This design was run with modified .lib files in place of the original ASAP7 PDK's. Gate delays, capacitances and power were changed (see the excerpt below), so these are not the results of the original ASAP7. The PDK's .lef, .gds and wire RC files are unchanged.

**src/rtl/cpu_pkg.sv**
```systemverilog
// Shared encodings for the accumulator CPU: opcodes, instruction field positions
// and the program loader state encoding.
package cpu_pkg;

    localparam int OPCODE_MSB  = 15;
    localparam int OPCODE_LSB  = 11;
    localparam int OPERAND_MSB = 10;

    localparam logic [4:0] OP_HLT  = 5'b00000;
    localparam logic [4:0] OP_STO  = 5'b00001;
    localparam logic [4:0] OP_LD   = 5'b00010;
    localparam logic [4:0] OP_LDI  = 5'b00011;
    localparam logic [4:0] OP_ADD  = 5'b00100;
    localparam logic [4:0] OP_ADDI = 5'b00101;
    localparam logic [4:0] OP_SUB  = 5'b00110;
    localparam logic [4:0] OP_SUBI = 5'b00111;

    typedef enum logic [1:0] {
        WAIT_HI,
        WAIT_LO,
        DONE,
        ERROR
    } loader_state_e;

endpackage

```
**src/rtl/loader_timeout_counter.sv**
```systemverilog
// Inter-byte idle timer: counts enabled cycles and pulses expired on the
// cycle the count reaches LIMIT-1, then restarts from zero.
module loader_timeout_counter #(
    parameter int LIMIT = 100000,
    localparam int W    = (LIMIT > 1) ? $clog2(LIMIT) : 1
) (
    input  logic clk,
    input  logic rst_n,
    input  logic clear,
    input  logic enable,
    output logic expired
);

    logic [W-1:0] count_reg;

    assign expired = enable && (count_reg == W'(LIMIT - 1));

    always_ff @(posedge clk or negedge rst_n) begin
        if (!rst_n) begin
            count_reg <= '0;
        end else if (clear || expired) begin
            count_reg <= '0;
        end else if (enable) begin
            count_reg <= count_reg + 1'b1;
        end
    end

endmodule

```
**src/rtl/program_loader.sv**
```systemverilog
// Packs UART byte pairs into instruction words, writes them to program memory
// at consecutive addresses and releases the CPU once an HLT word is stored.
module program_loader
    import cpu_pkg::*;
#(
    parameter int PC_WIDTH       = 11,
    parameter int OPCODE_WIDTH   = 5,
    parameter int INSTR_WIDTH    = 16,
    parameter int TIMEOUT_CYCLES = 100000
) (
    input  logic                   clk,
    input  logic                   rst_n,
    input  logic [7:0]             rx_data,
    input  logic                   rx_valid,
    input  logic                   clear,
    output logic                   pm_wr_en,
    output logic [PC_WIDTH-1:0]    pm_addr,
    output logic [INSTR_WIDTH-1:0] pm_wr_data,
    output logic                   cpu_run,
    output logic                   load_done,
    output logic                   load_error,
    output logic [PC_WIDTH:0]      prog_len,
    output logic                   timeout_flag
);

    loader_state_e          state_reg;
    logic [PC_WIDTH-1:0]    addr_reg;
    logic [7:0]             hi_reg;
    logic [INSTR_WIDTH-1:0] word;
    logic                   word_is_hlt;
    logic                   timer_clear;
    logic                   timer_enable;
    logic                   timer_expired;

    assign word        = {hi_reg, rx_data};
    assign word_is_hlt = (word[INSTR_WIDTH-1 -: OPCODE_WIDTH] == '0);

    // The timer only runs while a high byte is waiting for its partner.
    assign timer_clear  = clear || (state_reg != WAIT_LO);
    assign timer_enable = (state_reg == WAIT_LO) && !rx_valid && !clear;

    loader_timeout_counter #(
        .LIMIT (TIMEOUT_CYCLES)
    ) u_timer (
        .clk     (clk),
        .rst_n   (rst_n),
        .clear   (timer_clear),
        .enable  (timer_enable),
        .expired (timer_expired)
    );

    always_ff @(posedge clk or negedge rst_n) begin
        if (!rst_n) begin
            state_reg    <= WAIT_HI;
            addr_reg     <= '0;
            hi_reg       <= '0;
            pm_wr_en     <= 1'b0;
            pm_addr      <= '0;
            pm_wr_data   <= '0;
            cpu_run      <= 1'b0;
            load_done    <= 1'b0;
            load_error   <= 1'b0;
            prog_len     <= '0;
            timeout_flag <= 1'b0;
        end else begin
            pm_wr_en     <= 1'b0;
            timeout_flag <= 1'b0;
            if (clear) begin
                state_reg  <= WAIT_HI;
                addr_reg   <= '0;
                hi_reg     <= '0;
                prog_len   <= '0;
                cpu_run    <= 1'b0;
                load_done  <= 1'b0;
                load_error <= 1'b0;
            end else begin
                case (state_reg)
                    WAIT_HI: begin
                        if (rx_valid) begin
                            hi_reg    <= rx_data;
                            state_reg <= WAIT_LO;
                        end
                    end
                    WAIT_LO: begin
                        if (rx_valid) begin
                            pm_wr_en   <= 1'b1;
                            pm_addr    <= addr_reg;
                            pm_wr_data <= word;
                            prog_len   <= prog_len + 1'b1;
                            if (word_is_hlt) begin
                                state_reg <= DONE;
                            end else if (addr_reg == '1) begin
                                state_reg <= ERROR;
                            end else begin
                                addr_reg  <= addr_reg + 1'b1;
                                state_reg <= WAIT_HI;
                            end
                        end else if (timer_expired) begin
                            timeout_flag <= 1'b1;
                            state_reg    <= WAIT_HI;
                        end
                    end
                    DONE: begin
                        load_done <= 1'b1;
                        cpu_run   <= 1'b1;
                    end
                    ERROR: begin
                        load_error <= 1'b1;
                        cpu_run    <= 1'b0;
                    end
                    default: state_reg <= WAIT_HI;
                endcase
            end
        end
    end

endmodule

```
**config.mk**
```make
export PLATFORM = asap7
export DESIGN_NAME = program_loader
export DESIGN_NICKNAME = d
export VERILOG_FILES = /design/src/rtl/cpu_pkg.sv /design/src/rtl/loader_timeout_counter.sv /design/src/rtl/program_loader.sv
export SDC_FILE = /design/constraint.sdc
export NUM_CORES = 1
export LEC_CHECK = 0
export ABC_AREA = 0
export BUFFER_PORTS_ARGS = -buffer_cell BUFx2_ASAP7_75t_R
export CORE_MARGIN = 1.2
export CORE_UTILIZATION = 30
export CORNER = TC
export DETAILED_ROUTE_END_ITERATION = 7
export PLACE_DENSITY = 0.5
export SKIP_CTS_REPAIR_TIMING = 1
export SLEW_MARGIN = 20
export SYNTH_ARGS = -nofsm -noshare
export SYNTH_HDL_FRONTEND = slang
export SYNTH_HIERARCHICAL = 1
export SYNTH_MINIMUM_KEEP_SIZE = 0
export SYNTH_SLANG_ARGS = --single-unit
export TC_NLDM_LIB_FILES = /design/modified/asap7sc7p5t_AO_RVT_TT_nldm_211120.lib /design/modified/asap7sc7p5t_INVBUF_RVT_TT_nldm_220122.lib /design/modified/asap7sc7p5t_OA_RVT_TT_nldm_211120.lib /design/modified/asap7sc7p5t_SIMPLE_RVT_TT_nldm_211120.lib /design/modified/asap7sc7p5t_SEQ_RVT_TT_nldm_220123.lib
```
**constraint.sdc**
```tcl
# times in ps, capacitances in fF
create_clock -name clk -period 530 [get_ports clk]
set_input_delay 53 -clock clk [delete_from_list [all_inputs] [get_ports clk]]
set_output_delay 53 -clock clk [all_outputs]
set_load 5 [all_outputs]
```
**asap7_excerpts/config.mk**
```make
# From asap7/config.mk (excerpt)
# A value set with ?= is a default, which the design's own settings replace.
export DONT_USE_CELLS          = *x1p*_ASAP7* *xp*_ASAP7*
export DONT_USE_CELLS          += SDF* ICG*
export PLACE_DENSITY ?= 0.60
export MIN_ROUTING_LAYER       ?= M2
export MIN_CLK_ROUTING_LAYER   ?= M4
export MAX_ROUTING_LAYER       ?= M7
```
**asap7_excerpts/tech.lef**
```lef
# From asap7/lef/asap7_tech_1x_201209.lef (excerpt)
LAYER M2
  TYPE ROUTING ;
  DIRECTION HORIZONTAL ;
  WIDTH 0.018 ;
  PITCH 0.045 0.036 ;
END M2
LAYER M3
  TYPE ROUTING ;
  DIRECTION VERTICAL ;
  PITCH 0.036 ;
  WIDTH 0.018 ;
END M3
LAYER M4
  TYPE ROUTING ;
  DIRECTION HORIZONTAL ;
  PITCH 0.048 ;
  WIDTH 0.024 ;
END M4
LAYER M5
  TYPE ROUTING ;
  DIRECTION VERTICAL ;
  PITCH 0.048 ;
  WIDTH 0.024 ;
END M5
LAYER M6
  TYPE ROUTING ;
  DIRECTION HORIZONTAL ;
  PITCH 0.064 ;
  WIDTH 0.032 ;
END M6
LAYER M7
  TYPE ROUTING ;
  DIRECTION VERTICAL ;
  PITCH 0.064 ;
  WIDTH 0.032 ;
  TYPE ROUTING ;
  DIRECTION VERTICAL ;
END M7
# From asap7/lef/asap7sc7p5t_28_R_1x_220121a.lef (excerpt)
SITE asap7sc7p5t
  CLASS CORE ;
  SIZE 0.054 BY 0.270 ;
END asap7sc7p5t
```
**asap7_excerpts/setRC.tcl**
```tcl
# From asap7/setRC.tcl (excerpt)
# kohm/um and fF/um, for estimates until the routed wires are extracted.
set_layer_rc -layer M2 -resistance 4.62311E-02 -capacitance 1.84542E-01
set_layer_rc -layer M3 -resistance 3.63251E-02 -capacitance 1.53955E-01
set_layer_rc -layer M4 -resistance 2.03083E-02 -capacitance 1.89434E-01
set_layer_rc -layer M5 -resistance 1.93005E-02 -capacitance 1.71593E-01
set_layer_rc -layer M6 -resistance 1.18619E-02 -capacitance 1.76146E-01
set_layer_rc -layer M7 -resistance 1.25311E-02 -capacitance 1.47030E-01
set_wire_rc -signal -resistance 3.23151E-02 -capacitance 1.73323E-01
set_wire_rc -clock -resistance 5.13971E-02 -capacitance 1.44549E-01
```
**asap7_excerpts/modified/cells.lib**
```liberty
/* Modified .lib (not the original ASAP7 values) */
/* Excerpt of the modified library that the flow read. Cells: for some kinds of gate, the type with
   the most instances after synthesis of run 1. It also covers part of the worst setup path after
   layout of run 1. Some of that path's arcs have their delay table, with only the index points near
   the path's slews and loads. The other tables are samples, cut to their first index points. All
   files have the units and conditions of the first. Other cells, attributes and tables are omitted.
   */
/* /design/modified/asap7sc7p5t_AO_RVT_TT_nldm_211120.lib (modified) */
library (asap7sc7p5t_AO_RVT_TT_nldm_211120) {
  delay_model : table_lookup;
  capacitive_load_unit (1,ff);
  leakage_power_unit : "1pW";
  time_unit : "1ps";
  voltage_unit : "1V";
  nom_voltage : 0.7;
  lu_table_template (delay_template_7x7_x1) {
    variable_1 : input_net_transition;
    variable_2 : total_output_net_capacitance;
  }
  cell (AO21x1_ASAP7_75t_R) {
    area : 0.08748;
    leakage_power () {
      value : 230.533;
    }
    pin (Y) {
      direction : output;
      function : "(A1 * A2) + (B)";
      timing () {
        related_pin : "A1";
        timing_sense : positive_unate;
        timing_type : combinational;
        cell_rise (delay_template_7x7_x1) {
          index_1 ("5, 10, 20");
          index_2 ("0.72, 1.44, 2.88");
          values ( \
            "22.0453, 26.3723, 34.2348", \
            "23.5102, 27.835, 35.6903", \
            "26.2009, 30.5303, 38.4016" \
          );
        }
      }
    }
    pin (A1) {
      direction : input;
      capacitance : 0.544905;
    }
    pin (A2) {
      direction : input;
      capacitance : 0.55862;
    }
    pin (B) {
      direction : input;
      capacitance : 0.559322;
    }
  }
}
/* /design/modified/asap7sc7p5t_INVBUF_RVT_TT_nldm_220122.lib (modified) */
library (asap7sc7p5t_INVBUF_RVT_TT_nldm_211120) {
  lu_table_template (delay_template_7x7_x1) {
    variable_1 : input_net_transition;
    variable_2 : total_output_net_capacitance;
  }
  cell (BUFx2_ASAP7_75t_R) {
    area : 0.0729;
    leakage_power () {
      value : 341.065;
    }
    pin (Y) {
      direction : output;
      function : "A";
      timing () {
        related_pin : "A";
        timing_sense : positive_unate;
        timing_type : combinational;
        cell_rise (delay_template_7x7_x1) {
          index_1 ("5, 10, 20");
          index_2 ("1.44, 2.88");
          values ( \
            "15.768, 18.8551", \
            "17.4231, 20.4454", \
            "20.4311, 23.4738" \
          );
        }
      }
    }
    pin (A) {
      direction : input;
      capacitance : 0.721277;
    }
  }
  cell (INVx1_ASAP7_75t_R) {
    area : 0.04374;
    leakage_power () {
      value : 94.1322;
    }
    pin (Y) {
      direction : output;
      function : "!A";
    }
    pin (A) {
      direction : input;
      capacitance : 0.762511;
    }
  }
  cell (INVx6_ASAP7_75t_R) {
    area : 0.11664;
    pin (Y) {
      direction : output;
      function : "!A";
      timing () {
        related_pin : "A";
        timing_sense : negative_unate;
        timing_type : combinational;
        cell_fall (delay_template_7x7_x1) {
          index_1 ("40, 80, 160, 320");
          index_2 ("5.76, 11.52");
          values ( \
            "20.1657, 27.8948", \
            "26.4404, 37.1839", \
            "34.4149, 49.1393", \
            "43.8311, 64.1001" \
          );
        }
      }
    }
    pin (A) {
      direction : input;
      capacitance : 4.2834;
    }
  }
}
/* /design/modified/asap7sc7p5t_OA_RVT_TT_nldm_211120.lib (modified) */
library (asap7sc7p5t_OA_RVT_TT_nldm_211120) {
  lu_table_template (delay_template_7x7_x1) {
    variable_1 : input_net_transition;
    variable_2 : total_output_net_capacitance;
  }
  power_lut_template (power_template_7x7_x1) {
    variable_1 : input_transition_time;
    variable_2 : total_output_net_capacitance;
  }
  cell (OA21x2_ASAP7_75t_R) {
    area : 0.10206;
    leakage_power () {
      value : 359.2;
    }
    pin (Y) {
      direction : output;
      function : "(A1 * B) + (A2 * B)";
      internal_power () {
        related_pin : "B";
        when : "(!A1 * A2)";
        rise_power (power_template_7x7_x1) {
          index_1 ("5, 10");
          index_2 ("1.44, 2.88, 5.76");
          values ( \
            "0.245434, 0.257294, 0.269328", \
            "0.240201, 0.251704, 0.264045" \
          );
        }
      }
    }
    pin (A1) {
      direction : input;
      capacitance : 0.604606;
    }
    pin (A2) {
      direction : input;
      capacitance : 0.637531;
    }
    pin (B) {
      direction : input;
      capacitance : 0.624193;
    }
  }
  cell (OAI21x1_ASAP7_75t_R) {
    area : 0.11664;
    pin (Y) {
      direction : output;
      function : "(!A1 * !A2) + (!B)";
      timing () {
        related_pin : "A1";
        timing_sense : negative_unate;
        timing_type : combinational;
        cell_rise (delay_template_7x7_x1) {
          index_1 ("40, 80");
          index_2 ("0.72, 1.44");
          values ( \
            "19.688, 23.7244", \
            "25.8978, 31.2047" \
          );
        }
      }
    }
    pin (A1) {
      direction : input;
      capacitance : 1.21252;
    }
    pin (A2) {
      direction : input;
      capacitance : 1.03822;
    }
    pin (B) {
      direction : input;
      capacitance : 1.36325;
    }
  }
}
/* /design/modified/asap7sc7p5t_SIMPLE_RVT_TT_nldm_211120.lib (modified) */
library (asap7sc7p5t_SIMPLE_RVT_TT_nldm_211120) {
  lu_table_template (delay_template_7x7_x1) {
    variable_1 : input_net_transition;
    variable_2 : total_output_net_capacitance;
  }
  power_lut_template (power_template_7x7_x1) {
    variable_1 : input_transition_time;
    variable_2 : total_output_net_capacitance;
  }
  cell (AND2x2_ASAP7_75t_R) {
    area : 0.08748;
    leakage_power () {
      value : 374.465;
    }
    pin (Y) {
      direction : output;
      function : "(A * B)";
    }
    pin (A) {
      direction : input;
      capacitance : 0.44466;
    }
    pin (B) {
      direction : input;
      capacitance : 0.484216;
    }
  }
  cell (AND3x2_ASAP7_75t_R) {
    area : 0.10206;
    pin (Y) {
      direction : output;
      function : "(A * B * C)";
      timing () {
        related_pin : "B";
        timing_sense : positive_unate;
        timing_type : combinational;
        cell_rise (delay_template_7x7_x1) {
          index_1 ("20, 40");
          index_2 ("1.44, 2.88");
          values ( \
            "36.7154, 41.6446", \
            "41.8684, 46.8204" \
          );
        }
      }
    }
    pin (A) {
      direction : input;
      capacitance : 0.543221;
    }
    pin (B) {
      direction : input;
      capacitance : 0.506741;
    }
    pin (C) {
      direction : input;
      capacitance : 0.537385;
    }
  }
  cell (NAND2x1_ASAP7_75t_R) {
    area : 0.08748;
    leakage_power () {
      value : 176.997;
    }
    pin (Y) {
      direction : output;
      function : "(!A) + (!B)";
      timing () {
        related_pin : "A";
        timing_sense : negative_unate;
        timing_type : combinational;
        cell_rise (delay_template_7x7_x1) {
          index_1 ("5, 10");
          index_2 ("0.72, 1.44, 2.88");
          values ( \
            "12.1412, 15.6093, 22.3737", \
            "14.1482, 17.7302, 24.472" \
          );
        }
      }
      internal_power () {
        related_pin : "B";
        rise_power (power_template_7x7_x1) {
          index_1 ("5, 10, 20");
          index_2 ("0.72, 1.44");
          values ( \
            "0.205529, 0.213704", \
            "0.197443, 0.203849", \
            "0.189444, 0.194318" \
          );
        }
      }
    }
    pin (A) {
      direction : input;
      capacitance : 1.00008;
    }
    pin (B) {
      direction : input;
      capacitance : 1.00023;
    }
  }
  cell (NOR2x1_ASAP7_75t_R) {
    area : 0.08748;
    leakage_power () {
      value : 161.664;
    }
    pin (Y) {
      direction : output;
      function : "(!A * !B)";
    }
    pin (A) {
      direction : input;
      capacitance : 1.33181;
    }
    pin (B) {
      direction : input;
      capacitance : 1.35285;
    }
  }
  cell (NOR2x2_ASAP7_75t_R) {
    area : 0.1458;
    pin (Y) {
      direction : output;
      function : "(!A * !B)";
      timing () {
        related_pin : "A";
        timing_sense : negative_unate;
        timing_type : combinational;
        cell_fall (delay_template_7x7_x1) {
          index_1 ("40, 80");
          index_2 ("5.76, 11.52");
          values ( \
            "31.3531, 42.3265", \
            "42.2641, 56.8951" \
          );
        }
      }
    }
    pin (A) {
      direction : input;
      capacitance : 2.56795;
    }
    pin (B) {
      direction : input;
      capacitance : 2.7276;
    }
  }
  cell (OR3x1_ASAP7_75t_R) {
    area : 0.08748;
    pin (Y) {
      direction : output;
      function : "(A) + (B) + (C)";
      timing () {
        related_pin : "A";
        timing_sense : positive_unate;
        timing_type : combinational;
        cell_fall (delay_template_7x7_x1) {
          index_1 ("20, 40, 80, 160");
          index_2 ("2.88, 5.76, 11.52");
          values ( \
            "43.8555, 55.4017, 76.8477", \
            "50.1468, 61.6618, 83.1435", \
            "59.5821, 71.5276, 93.1849", \
            "73.2315, 84.9482, 107.045" \
          );
        }
      }
    }
    pin (A) {
      direction : input;
      capacitance : 0.68615;
    }
    pin (B) {
      direction : input;
      capacitance : 0.641552;
    }
    pin (C) {
      direction : input;
      capacitance : 0.641884;
    }
  }
  cell (OR4x1_ASAP7_75t_R) {
    area : 0.10206;
    leakage_power () {
      value : 163.441;
    }
    pin (Y) {
      direction : output;
      function : "(A) + (B) + (C) + (D)";
    }
    pin (A) {
      direction : input;
      capacitance : 0.691563;
    }
    pin (B) {
      direction : input;
      capacitance : 0.640152;
    }
    pin (C) {
      direction : input;
      capacitance : 0.635421;
    }
    pin (D) {
      direction : input;
      capacitance : 0.657989;
    }
  }
  cell (TIEHIx1_ASAP7_75t_R) {
    area : 0.04374;
    leakage_power () {
      value : 2.06933;
    }
    pin (H) {
      direction : output;
      function : "1";
    }
  }
  cell (XNOR2x2_ASAP7_75t_R) {
    area : 0.16038;
    leakage_power () {
      value : 307.498;
    }
    pin (Y) {
      direction : output;
      function : "(A * B) + (!A * !B)";
      timing () {
        related_pin : "A";
        timing_sense : positive_unate;
        timing_type : combinational;
        when : "B";
        cell_rise (delay_template_7x7_x1) {
          index_1 ("5, 10");
          index_2 ("1.44, 2.88");
          values ( \
            "27.7067, 32.3826", \
            "29.1675, 33.8428" \
          );
        }
      }
    }
    pin (A) {
      direction : input;
      capacitance : 1.00183;
    }
    pin (B) {
      direction : input;
      capacitance : 0.968558;
    }
  }
}
/* /design/modified/asap7sc7p5t_SEQ_RVT_TT_nldm_220123.lib (modified) */
library (asap7sc7p5t_SEQ_RVT_TT_nldm_220123) {
  lu_table_template (delay_template_7x7) {
    variable_1 : input_net_transition;
    variable_2 : total_output_net_capacitance;
  }
  power_lut_template (passive_power_template_7x1) {
    variable_1 : input_transition_time;
  }
  cell (DFFASRHQNx1_ASAP7_75t_R) {
    area : 0.37908;
    leakage_power () {
      value : 487.658;
    }
    pin (QN) {
      direction : output;
      function : "IQN";
      timing () {
        related_pin : "CLK";
        timing_sense : non_unate;
        timing_type : rising_edge;
        cell_rise (delay_template_7x7) {
          index_1 ("10, 20, 40, 80");
          index_2 ("2.88, 5.76");
          values ( \
            "108.103, 130.958", \
            "113.552, 136.399", \
            "122.582, 145.436", \
            "135.384, 158.238" \
          );
        }
      }
    }
    pin (CLK) {
      direction : input;
      capacitance : 0.587882;
      internal_power () {
        when : "(!D * !RESETN * !SETN * !QN)";
        rise_power (passive_power_template_7x1) {
          index_1 ("5, 10, 20");
          values ( \
            "0.435233, 0.430496, 0.422542" \
          );
        }
      }
    }
    pin (D) {
      direction : input;
      capacitance : 0.713332;
    }
    pin (RESETN) {
      direction : input;
      capacitance : 0.939533;
    }
    pin (SETN) {
      direction : input;
      capacitance : 1.3709;
    }
    ff (IQN,IQNN) {
      clear : "!SETN";
      clocked_on : "CLK";
      next_state : "!D";
      preset : "!RESETN";
    }
  }
}
```
(results with the modified .lib)
# After elaboration in Yosys (flattened, before gate mapping)
# Index checks and enable logic that the tools add are counted.
word_totals:
  input_bits: 12
  reg_bits: 82
classes:
  n_reduce_logical: 22
  mux: 33
  n_bitwise: 1
  addsub: 3
  n_eq_ne: 10
ops:
  columns: ["cell", "count"]
  rows:
  - ["$mux 11", 5]
  - ["$mux 12", 3]
  - ["$mux 17", 2]
  - ["$mux 8", 3]
  - ["$add 17x1->17 const B", 1]
  - ["$eq 17x17->1 const B", 1]
  - ["$add 12x1->12 const B", 1]
  - ["$mux 1", 12]
  - ["$mux 2", 6]
  - ["$reduce_bool 2->1", 6]
  - ["$add 11x1->11 const B", 1]
  - ["$eq 11x11->1 const B", 1]
  - ["$reduce_and 3->1", 2]
  - ["$reduce_bool 3->1", 2]
  - ["$logic_not 5->1", 1]
  - ["$eq 2x2->1 const B", 2]
  - ["$ne 2x2->1 const B", 2]
  - ["$ne 4x3->1 const B", 1]
  - ["$pmux 2 s2", 1]
  - ["$reduce_and 2->1", 2]
  - ["$reduce_and 4->1", 1]
  - ["$logic_and 1x1->1", 3]
  - ["$ne 3x3->1 const B", 1]
  - ["$eq 2x1->1 const B", 1]
  - ["other kinds (6)", 8]

# Longest topological paths before layout
# Gate-level depths: netlist of run 1.
logic_depth:
  depth_word: 8
  ltp_mapped: 9

# Hierarchy
# Netlist of run 1, hierarchy kept.
by_module_without_submodules:
  columns: ["mod", "cells_per_inst", "area_per_inst_um2", "seq_area_each_um2", "instances"]
  rows:
  - ["program_loader", 322, 48.099, 24.640, 1]
  - ["loader_timeout_counter", 96, 14.463, 6.444, 1]

# Worst setup path before layout of run 1
# OpenSTA, ideal clock, no wires.
synth_timing:
  path_kind: "reg-to-reg"
  from: "register state_reg[1]"
  to: "register u_timer.count_reg[8]"
  setup_time_ps: 36.3
  slack_ps: 42.7
  period_less_slack_ps: 487.3
  n_path_buf: 1
  stages_incl_launch_ff: 9
  arrival_time_ps: 451.0
  path_cell_list: "DFFASRHQNx1 > INVx6 > OR3x1 > NOR2x1 > NOR2x2 > OR3x2 > BUFx6f > OAI21x1 > AND3x2"
synth_between:
  elab_cells_between_ends: 9
  classes_between: "eq/ne (2); mux (1); reduce/logical (6)"
synth_lines:
  columns: ["item", "line_no", "source"]
  rows:
  - ["start: declaration", "program_loader.sv:26", "loader_state_e state_reg;"]
  - ["start signal: assignment", "program_loader.sv:54", "state_reg <= WAIT_HI;"]
  - ["start signal: assignment", "program_loader.sv:69", "state_reg <= WAIT_HI;"]
  - ["start signal: assignment", "program_loader.sv:81", "state_reg <= WAIT_LO;"]
  - ["$ne 2x1->1 (*)", "program_loader.sv:39", "assign timer_clear = clear || (state_reg != WAIT_LO);"]
  - ["$logic_or 1x1->1 (*)", "program_loader.sv:39", null]
  - ["via timer_clear", "program_loader.sv:31", "logic timer_clear;"]
  - ["$logic_or 1x1->1 (*)", "loader_timeout_counter.sv:21", "end else if (clear || expired) begin"]
  - ["$mux 17 / $reduce_bool 2->1 (equally long branches)", null, null]
  - ["end signal: assignment", "loader_timeout_counter.sv:24", "count_reg <= count_reg + 1'b1;"]
  - ["end: declaration", "loader_timeout_counter.sv:14", "logic [W-1:0] count_reg;"]
# The timed path passes the listed nets; every way through them passes the cells marked *.
# A chain may end at the register's enable or synchronous reset.

# Worst setup path in the final report of run 1
layout_timing:
  from: "register state_reg[1]"
  to: "register u_timer.count_reg[13]"
# Same word-level chain as after synthesis.

# Use of the excerpt's cells after synthesis of run 1
synth_cells_by_type:
  columns: ["cell_type", "count", "total_area_um2"]
  rows:
  - ["DFFASRHQNx1", 82, 31.085]
  - ["INVx1", 63, 2.756]
  - ["NAND2x1", 36, 3.149]
  - ["OA21x2", 28, 2.858]
  - ["OR4x1", 19, 1.939]
  - ["OR3x1", 18, 1.575]
  - ["AO21x1", 17, 1.487]
  - ["AND2x2", 15, 1.312]
  - ["OAI21x1", 11, 1.283]
  - ["NOR2x1", 11, 0.962]
  - ["BUFx2", 8, 0.583]
  - ["AND3x2", 5, 0.510]
  - ["XNOR2x2", 2, 0.321]
  - ["TIEHIx1", 2, 0.087]
  - ["NOR2x2", 1, 0.146]
  - ["INVx6", 1, 0.117]
  - ["other types (24)", 99, 12.393]
  - ["all cells", 418, 62.563]

# Cell delays on the worst setup path of the routed design of run 1
# Extracted parasitics: loads include the wires, and delays are computed at the effective capacitance, not at the whole load.
layout_path_start:
  path_kind: "reg-to-reg"
  launch_clk_at_ps: 63.0
layout_arcs:
  columns: ["cell_type", "pins", "edges", "input_wire_delay_ps", "in_slew_ps", "fanout", "load_fF", "cell_delay_ps", "out_arrival_ps"]
  rows:
  - ["DFFASRHQNx1", "CLK->QN", "rise->rise", 0.0, 27.8, 2, 5.46, 137.1, 200.1]
  - ["INVx6", "A->Y", "rise->fall", 0.7, 101.2, 10, 8.24, 33.3, 234.2]
  - ["OR3x1", "A->Y", "fall->fall", 0.2, 42.3, 3, 5.34, 60.0, 294.4]
  - ["NOR2x1", "B->Y", "fall->rise", 1.0, 50.4, 6, 6.04, 48.9, 344.3]
  - ["NOR2x2", "A->Y", "rise->fall", 0.4, 70.7, 8, 7.21, 42.9, 387.5]
  - ["OR3x2", "B->Y", "fall->fall", 0.7, 48.5, 14, 13.15, 75.9, 464.1]
  - ["OAI21x1", "A1->Y", "fall->rise", 3.3, 64.9, 1, 0.56, 22.5, 490.0]
  - ["AND3x2", "B->Y", "rise->rise", 0.0, 25.0, 1, 0.79, 35.8, 525.8]
layout_path_end:
  arrival_time_ps: 525.8
  required_time_ps: 568.1
  slack_ps: 42.2

(results with the modified .lib)
==> impl_metrics.toml, run 1 <==
[status]
status = "complete, but fails checks"
violations = "hold timing"

[worst_setup_path]
crit_path_start_kind = "flip-flop"
cp-end-kind = "flip-flop"
crit_type = "reg2reg"
path_max_fanout = 14
cp_data_required_time_ps = 568
crit_arrival_ps = 526

[floorplan]
coreArea_sq_um = 202
die_w_microns = 16.8
initial_core_util_pct = 31.0
fp.dieH_microns = 16.8
pin_count = 56
dieArea_sq_um = 284
rows = 52

[placement]
pre_cts_ws_ps = 44.0
place_area_sq_um = 72.1
hpwl_microns = 868
routabilityCongestion = 0.526
port_buffers = 55

[worst_hold_path]
hold_class = "in2async"

[sta]
post-route-period-util_pct = 92.0
setup_violations = 0
slew_violations = 0
hold_violations = 5
skew_ps = 4.90
holdWs_ps = -4.17
worst_pin_slew_ps = 199
timing.setup.tns_ps = 0
setup_ws_ps = 42.2
rsz0062_at_grt = "false"
slew-limit-headroom_pct = 37.7
fmax_mhz = 2050
period_needed_ps = 488

[yosys]
yosys.area_share.simple_pct = 23.9
synth-xor-area-share_pct = 1.03
netlist.area_leader.share_pct = 49.7
async_reset_ff_share_pct = 100
synthTopCellsByArea = "DFFASRHQNx1 50%, NAND2x1 5.0%, OA21x2 4.6%, INVx1 4.4%, OR4x1 3.1%"
ys_warn_count = 33
synth_compound_area_share_pct = 17.8
synth_seq_area_share_pct = 49.7
yosysUniqueCellTypes = 40
yosysTopAreaCell = "DFFASRHQNx1"
avgSynthCellArea_sq_um = 0.150
synth_adder_area_share_pct = 0
syn_area_sq_um = 62.6
ys_seq_elements = 82
synth_comb_area_leader = "simple AND/OR/NAND/NOR gates"
synthFlopType = "DFFASRHQNx1"
synthCells = 418

[final_layout]
fin_area_sq_um = 73.8
largest_register_ff_count = 17
multi_input_area_sq_um = 26.7
seqCellArea_sq_um = 31.1
drive_gt1_share_pct = 31.7
n_antenna_cell = 0
area_delta_synth_final_pct = 17.9
final.fill_count = 1021
finish.net_count = 566

[route]
routed_via_density = 6.30
routed_wl_microns = 1220
routed-wl-m4_microns = 86
drt_first_pass_iters = 4
wl_per_cell_microns = 1.85
drc = 0
drtAntennaViolNets = 0
m3RoutedLength_microns = 579
drt-initial-drc-count = 97
via_count = 4172
wl_m2_microns = 518

[power_and_ir_drop]
p_per_area_nw_per_um2 = 6930
ir_worst_vdd_uv = 1640
p_leak_nw = 96.7

[clocking]
cts_max_level = 3
clock_path_buffers = 2
cts_root_buffer = "BUFx4"
cts.sinks = 82
clkLatencyLatePin_ps = 64
cts_made_buffers = 9
cts_tree = "built"
clk_pin_slew_worst_paths_ps = 28

[global_routing]
grt_pass1_vias = 3889
grt_overflow = 0
grt_first_pass_wirelength_microns = 1970
grt_max_degree = 53
grt_usage_pct = 5.42

[job]
cap_violations = 0
## report_power, final
group          total (W)  leakage [nW]  internal, W  switching (W)
logic           0.000130          70.8    0.0000521      0.0000782
clock network   0.000129          4.49    0.0000466      0.0000819
registers       0.000252          21.4     0.000244     0.00000869
total           0.000511          96.7     0.000342       0.000169
## cells in the mapped netlist, drive strengths merged (12+ instances only)
library cell / instances
OA21: 28
BUF: 18
AO21: 22
OA211: 13
INV: 66
AND3: 20
NOR2: 12
DFFASRHQN: 82
OR4: 20
AND2: 15
OR3: 19
NAND2: 36
## routing by layer
metal,track usage [%],vias to the layer above,share of wire (%)
M1,-,1603,-
M2,13.0,2370,42
M3,10.0,159,47
M4,1.64,40,7.0
M5,1.96,0,3.2
M6,0,0,0
M7,0,-,0
## cell usage in the layout, fill, tap and decap left out, types with 2 or more instances in the layout
cell type	instances
INVx4	3
AND2x2	15
DFFASRHQNx1	82
BUFx4	9
AOI21x1	4
INVx3	2
OR3x1	18
AO21x1	17
AND5x1	5
OA21x2	28
TIEHIx1	82
AO21x2	5
AND3x1	15
NAND2x1	36
OA31x2	6
AOI211x1	3
NOR2x1	11
OR4x1	19
INVx1	63
OR2x2	9
XNOR2x2	2
XOR2x2	2
NOR3x1	7
OR5x1	5
AND3x2	5
BUFx3	8
OAI21x1	11
AO31x2	4
OR2x4	2
INVx5	2
OA211x2	13
BUFx2	55
## metrics by stage
stage          utilization, %  total power [W]  hold slack (ps)  instances
6_report                 36.6         0.000511            -4.17        662
2_1_floorplan               -         0.000357             18.7        498
3_3_place_gp             35.8         0.000391             62.3        646
4_1_cts                  36.5         0.000516            -15.5        661
5_1_grt                  36.6         0.000527            0.488        662
3_5_place_dp             35.8         0.000391             61.9        646
## cell families (layout without fill, tap and decap cells)
group,count (synthesis),after routing
other,2,82
AO/OA/AOI/OAI,93,93
flip-flops,82,82
buffers and inverters,84,144
AND/OR/NAND/NOR,153,153
XOR/XNOR,4,4
## layout make-up
class / count / area share, %
well taps: 104 / 4.11
tie cells: 82 / 4.86
clock buffers: 10 / 1.52
repair buffers: 63 / 6.38
flip-flops and latches: 82 / 42.1
inverters: 66 / 4.09
multi-input cells: 250 / 36.3
clock inverters: 5 / 0.633
## critical path, cell delays in order (launching register included)
cell	delay, ps
DFFASRHQNx1	137
INVx6	33
OR3x1	60
NOR2x1	49
NOR2x2	43
OR3x2	76
OAI21x1	22
AND3x2	36
## path summary, 6_finish.rpt
kind                         startpoint                     to  slack, ps  cells after the start
min reg2reg                   load_done              load_done         99                      1
min in group clk             rx_data[4]              hi_reg[4]          6                      2
min                               rst_n          pm_wr_data[2]         -4                      2
max in group asynchronous         rst_n             pm_addr[9]        402                      3
max                        state_reg[1]  u_timer/count_reg[13]         42                      7
max reg2reg                state_reg[1]  u_timer/count_reg[13]         42                      7
(Power assumes the default switching activity.)
==> run 2, diff against run 1 <==
Clock period 530 ps to 510 ps, I/O delays scaled along.
(results with the modified .lib)
==> impl_metrics.toml, run 2 (synthesized netlist as in run 1, its figures left out) <==
[worst_setup_path]
crit_type = "reg2reg"
endpoint = "u_timer/count_reg[13]"
cp-end-kind = "flip-flop"
max_stage_delay_ps = 114
reg2reg_depth = 8
cp_top_family = "simple AND/OR/NAND/NOR gates"
cp_data_required_time_ps = 549
rr_startpoint = "state_reg[1]"
r2r_setup_slack_ps = 28
crit_path_start_kind = "flip-flop"
path_buf_inv = 2
cp.depth = 8
crit_arrival_ps = 521
critPathLaunch = "state_reg[1]"
path_max_fanout = 14
cpMaxStageDelayCell = "DFFASRHQNx1"
regToRegEndpoint = "u_timer/count_reg[13]"
crit_chain = "BUFx3, INVx6, OR3x1, NOR2x1, NOR2x2, OR3x2, OAI21x1, AND3x2"

[sta]
slew-limit-headroom_pct = 46.8
skew_ps = 5.19
rsz0062_at_grt = "false"
holdWs_ps = 4.93
slew_violations = 0
post-route-period-util_pct = 94.6
timing.setup.tns_ps = 0
fmax_mhz = 2070
worst_pin_slew_ps = 170
hold_violations = 0
period_needed_ps = 482
setup_violations = 0

[route]
drc = 0
wl_per_cell_microns = 1.83
routed_via_density = 6.31
via_count = 4271
drt-initial-drc-count = 60
drt_first_pass_iters = 4
routed_wl_microns = 1240
drtAntennaViolNets = 0

[clocking]
cts_tree = "built"
clkLatencyLatePin_ps = 65
cts_made_buffers = 9
cts_max_level = 3
clk_pin_slew_worst_paths_ps = 29
clock_path_buffers = 2
cts_root_buffer = "BUFx4"
cts.sinks = 82

[final_layout]
finish.net_count = 580
final.fill_count = 1020
mostFrequentLayoutCells = "82 x DFFASRHQNx1, 82 x TIEHIx1, 65 x BUFx2, 63 x INVx1, 36 x NAND2x1"
drive_gt1_share_pct = 33.5
area_delta_synth_final_pct = 20.9
largest_register_ff_count = 17
n_antenna_cell = 0
fin_util_pct = 37.5

[placement]
routabilityCongestion = 0.522
port_buffers = 55
hpwl_microns = 870

[floorplan]
coreArea_sq_um = 202
rows = 52
dieArea_sq_um = 284
initial_core_util_pct = 31.0
pin_count = 56
die_w_microns = 16.8
fp.dieH_microns = 16.8

[power_and_ir_drop]
ir_worst_vdd_uv = 1890
p_leak_nw = 103
p_per_area_nw_per_um2 = 7180

[global_routing]
grt_overflow = 0
grt_first_pass_wirelength_microns = 1990
grt_pass1_vias = 3927
grt_max_degree = 64
grt_usage_pct = 5.47

[worst_hold_path]
hold_class = "in2reg"
worstHoldStart = "rx_data[3]"

[status]
status = "finished clean"

[job]
cap_violations = 0
-- run 2: how the worst min path moves through the flow --
stage                endpoint  depth (start not counted)  slack (ps)
2_1_floorplan     addr_reg[0]                          0          17
3_3_place_gp   pm_wr_data[11]                          1          71
3_5_place_dp   pm_wr_data[11]                          1          70
4_1_cts        pm_wr_data[11]                          1          -9
5_1_grt             hi_reg[3]                          2        0.02
6_report            hi_reg[3]                          2           5
-- run 2: metrics by stage --
stage / setup slack (ps) / power (W) / instances / instance area [sq um]
2_1_floorplan: 22.7 / 0.000371 / 498 / 66.1
6_report: 27.7 / 0.000543 / 677 / 75.6
3_5_place_dp: 30.4 / 0.000407 / 648 / 72.3
4_1_cts: 28.7 / 0.000545 / 664 / 74.1
5_1_grt: 15.1 / 0.000562 / 677 / 75.6
3_3_place_gp: 41.3 / 0.000407 / 648 / 72.3
-- run 2: power by group --
part | internal (W) | total, W | leakage, nW | switching (W)
Combinational | 0.0000575 | 0.000140 | 76.8 | 0.0000827
Clock | 0.0000506 | 0.000141 | 4.82 | 0.0000906
Sequential | 0.000253 | 0.000262 | 21.4 | 0.00000856
Total | 0.000361 | 0.000543 | 103 | 0.000182
-- run 2: layer usage --
metal  GRT usage, %  wire length, microns  vias to the layer above
M6                0                     0                        0
M4             1.64                    79                       39
M2             13.2                   552                     2417
M5             1.95                    38                        0
M1                -                     -                     1632
M7                0                     0                        -
M3             10.1                   572                      183
-- run 2: worst reg2reg max path, stage by stage, from the launching register on --
cell         delay (ps)
DFFASRHQNx1         114
BUFx3                35
INVx6                20
OR3x1                55
NOR2x1               51
NOR2x2               44
OR3x2                77
OAI21x1              26
AND3x2               36
-- run 2: area by class of cell --
cell class / count / area (sq um) / area share [%]
clock inverter: 6 / 0.598 / 0.791
tie: 82 / 3.59 / 4.74
clock buffer: 10 / 1.12 / 1.48
tap: 104 / 3.03 / 4.01
sequential: 82 / 31.1 / 41.1
multi-input combinational: 250 / 26.7 / 35.4
timing repair buffer: 77 / 6.43 / 8.50
inverter: 66 / 3.02 / 3.99
==> run 3, diff against run 2 <==
Settings changed: SYNTH_HIERARCHICAL 1 to unset, SYNTH_MINIMUM_KEEP_SIZE 0 to unset.
(results with the modified .lib)
==> impl_metrics.toml, run 3 <==
[status]
status = "complete, but fails checks"
violations = "hold timing"

[global_routing]
use_m2_pct = 12.7
busiest_layer = "M2"
grt_first_pass_wirelength_microns = 1810
grt_usage_pct = 5.34
grt_max_degree = 64
grt_overflow = 0
grt_pass1_vias = 3561
grt_use_m3_pct = 9.75
use_m4_pct = 1.79

[yosys]
async_reset_ff_share_pct = 100
synth.most_common_cell = "DFFASRHQNx1"
ys_seq_elements = 82
yosysTopAreaCell = "DFFASRHQNx1"
synth_seq_area_share_pct = 53.5
synthCells = 387
netlist.area_leader.share_pct = 53.5
synthTopCellsByArea = "DFFASRHQNx1 54%, NAND2x1 6.9%, INVx1 4.1%, OR3x1 3.8%, OA21x2 3.5%"
synthFlopType = "DFFASRHQNx1"
yosysUniqueCellTypes = 32
syn_area_sq_um = 58.1
yosys-top-cells-count = "82 x DFFASRHQNx1, 54 x INVx1, 46 x NAND2x1"
avgSynthCellArea_sq_um = 0.150
ys_warn_count = 1

[worst_hold_path]
hold_class = "in2async"

[route]
drt_first_pass_iters = 3
routed_via_density = 6.13
via_count = 3910
routed_wl_microns = 1130
drt-initial-drc-count = 103
drc = 0
wl_per_cell_microns = 1.77
wl_m2_microns = 489
m3RoutedLength_microns = 513
drtAntennaViolNets = 0
routed-wl-m4_microns = 87

[final_layout]
mostFrequentLayoutCells = "82 x DFFASRHQNx1, 82 x TIEHIx1, 62 x BUFx2, 54 x INVx1, 46 x NAND2x1"
area_delta_synth_final_pct = 21.0
fin_cells = 638
drive_gt1_share_pct = 29.0
fin_util_pct = 37.7
fin_area_sq_um = 70.3
largest_register_ff_count = 17
n_antenna_cell = 0
finish.net_count = 545

[clocking]
cts_root_buffer = "BUFx4"
cts_max_level = 3
cts.sinks = 82
clock_path_buffers = 2
clkLatencyLatePin_ps = 65
cts_made_buffers = 9
cts_tree = "built"
clk_pin_slew_worst_paths_ps = 28

[floorplan]
fp.dieH_microns = 16.3
rows = 50
initial_core_util_pct = 31.1
pin_count = 56
coreArea_sq_um = 187
die_w_microns = 16.3
dieArea_sq_um = 266

[placement]
placed_cells = 614
routabilityCongestion = 0.509
port_buffers = 55
place_area_sq_um = 68.0
hpwl_microns = 779

[worst_setup_path]
reg2reg_depth = 5
cpMaxStageDelayCell = "DFFASRHQNx1"
rr_startpoint = "prog_len[1]"
path_max_fanout = 5
regToRegEndpoint = "prog_len[11]"
cp-end-kind = "flip-flop"
max_stage_delay_ps = 132
cp_data_required_time_ps = 547
cp_top_family = "simple AND/OR/NAND/NOR gates"
r2r_setup_slack_ps = 82
crit_type = "reg2reg"
cpMostUsedCell = "OR4x1"
crit_path_start_kind = "flip-flop"
crit_arrival_ps = 465
crit_chain = "OR4x1, OR5x1, OR4x1, OAI21x1, AND3x2"
path_buf_inv = 0

[power_and_ir_drop]
ir_worst_vdd_uv = 1770
p_leak_nw = 93.6
p_per_area_nw_per_um2 = 7750

[sta]
skew_ps = 5.31
holdWs_ps = -1.67
period_needed_ps = 428
worst_pin_slew_ps = 237
fmax_mhz = 2340
setup_violations = 0
slew-limit-headroom_pct = 25.8
hold_violations = 2
post-route-period-util_pct = 83.8
slew_violations = 0
timing.setup.tns_ps = 0
rsz0062_at_grt = "false"

[job]
cap_violations = 0
## run 3: cell count changes after synthesis, sizes merged, moves of 5 or more
cell and change:
AO21 -12, INV -10, NAND2 +10, NOR3 -7, OA21 -8, OA31 -5
OR2 -5, OR3 +6, OR4 -5
## run 3: cells by family (layout without fill, tap and decap cells)
group | Yosys count | count (layout) | synth area share, %
buffers and inverters | 73 | 143 | 6.58
and+or+nand+nor | 154 | 154 | 24.5
AOI/OAI and AO/OA | 69 | 69 | 13.1
xor gates and xnor gates | 8 | 8 | 2.26
other | 1 | 82 | 0.0753
DFF | 82 | 82 | 53.5
## run 3: metal layers
| metal | up-vias | part of all wire [%] |
|---|---|---|
| M5 | 0 | 3.3 |
| M7 | - | 0 |
| M3 | 166 | 45 |
| M6 | 0 | 0 |
| M2 | 2211 | 43 |
| M1 | 1499 | - |
| M4 | 34 | 7.7 |
## run 3: where the power goes
group | switching (W) | internal [W] | leakage, nW | total, W
sequential | 0.00000939 | 0.000259 | 21.3 | 0.000268
combinational | 0.0000830 | 0.0000560 | 67.4 | 0.000139
clock | 0.0000844 | 0.0000534 | 4.87 | 0.000138
total | 0.000177 | 0.000368 | 93.6 | 0.000545
## run 3: worst max-delay path by stage
stage                 start               endpoint  cells after the start
6_report        prog_len[1]           prog_len[11]                      5
5_1_grt         prog_len[1]           prog_len[11]                      5
4_1_cts         prog_len[1]           prog_len[11]                      5
2_1_floorplan  state_reg[0]  u_timer.count_reg[16]                      9
3_3_place_gp    prog_len[1]           prog_len[11]                      5
3_5_place_dp    prog_len[1]           prog_len[11]                      5
## run 3: cell type report
cell class	count	area (sq um)
fillers	957	116
flip-flops and latches	82	31.1
multi-input cells	231	23.1
repair buffers	71	5.37
tie cells	82	3.59
well taps	100	2.92
inverters	56	2.48
clock buffers	11	1.27
clock inverters	5	0.452
## run 3: through the flow
| step | worst slack, ps | power, W |
|---|---|---|
| finish | 82.5 | 0.000545 |
| global route | 72.7 | 0.000563 |
| CTS | 83.1 | 0.000549 |
| detailed placement | 87.4 | 0.000415 |
| global placement | 96.6 | 0.000414 |
| floorplan | 98.3 | 0.000377 |
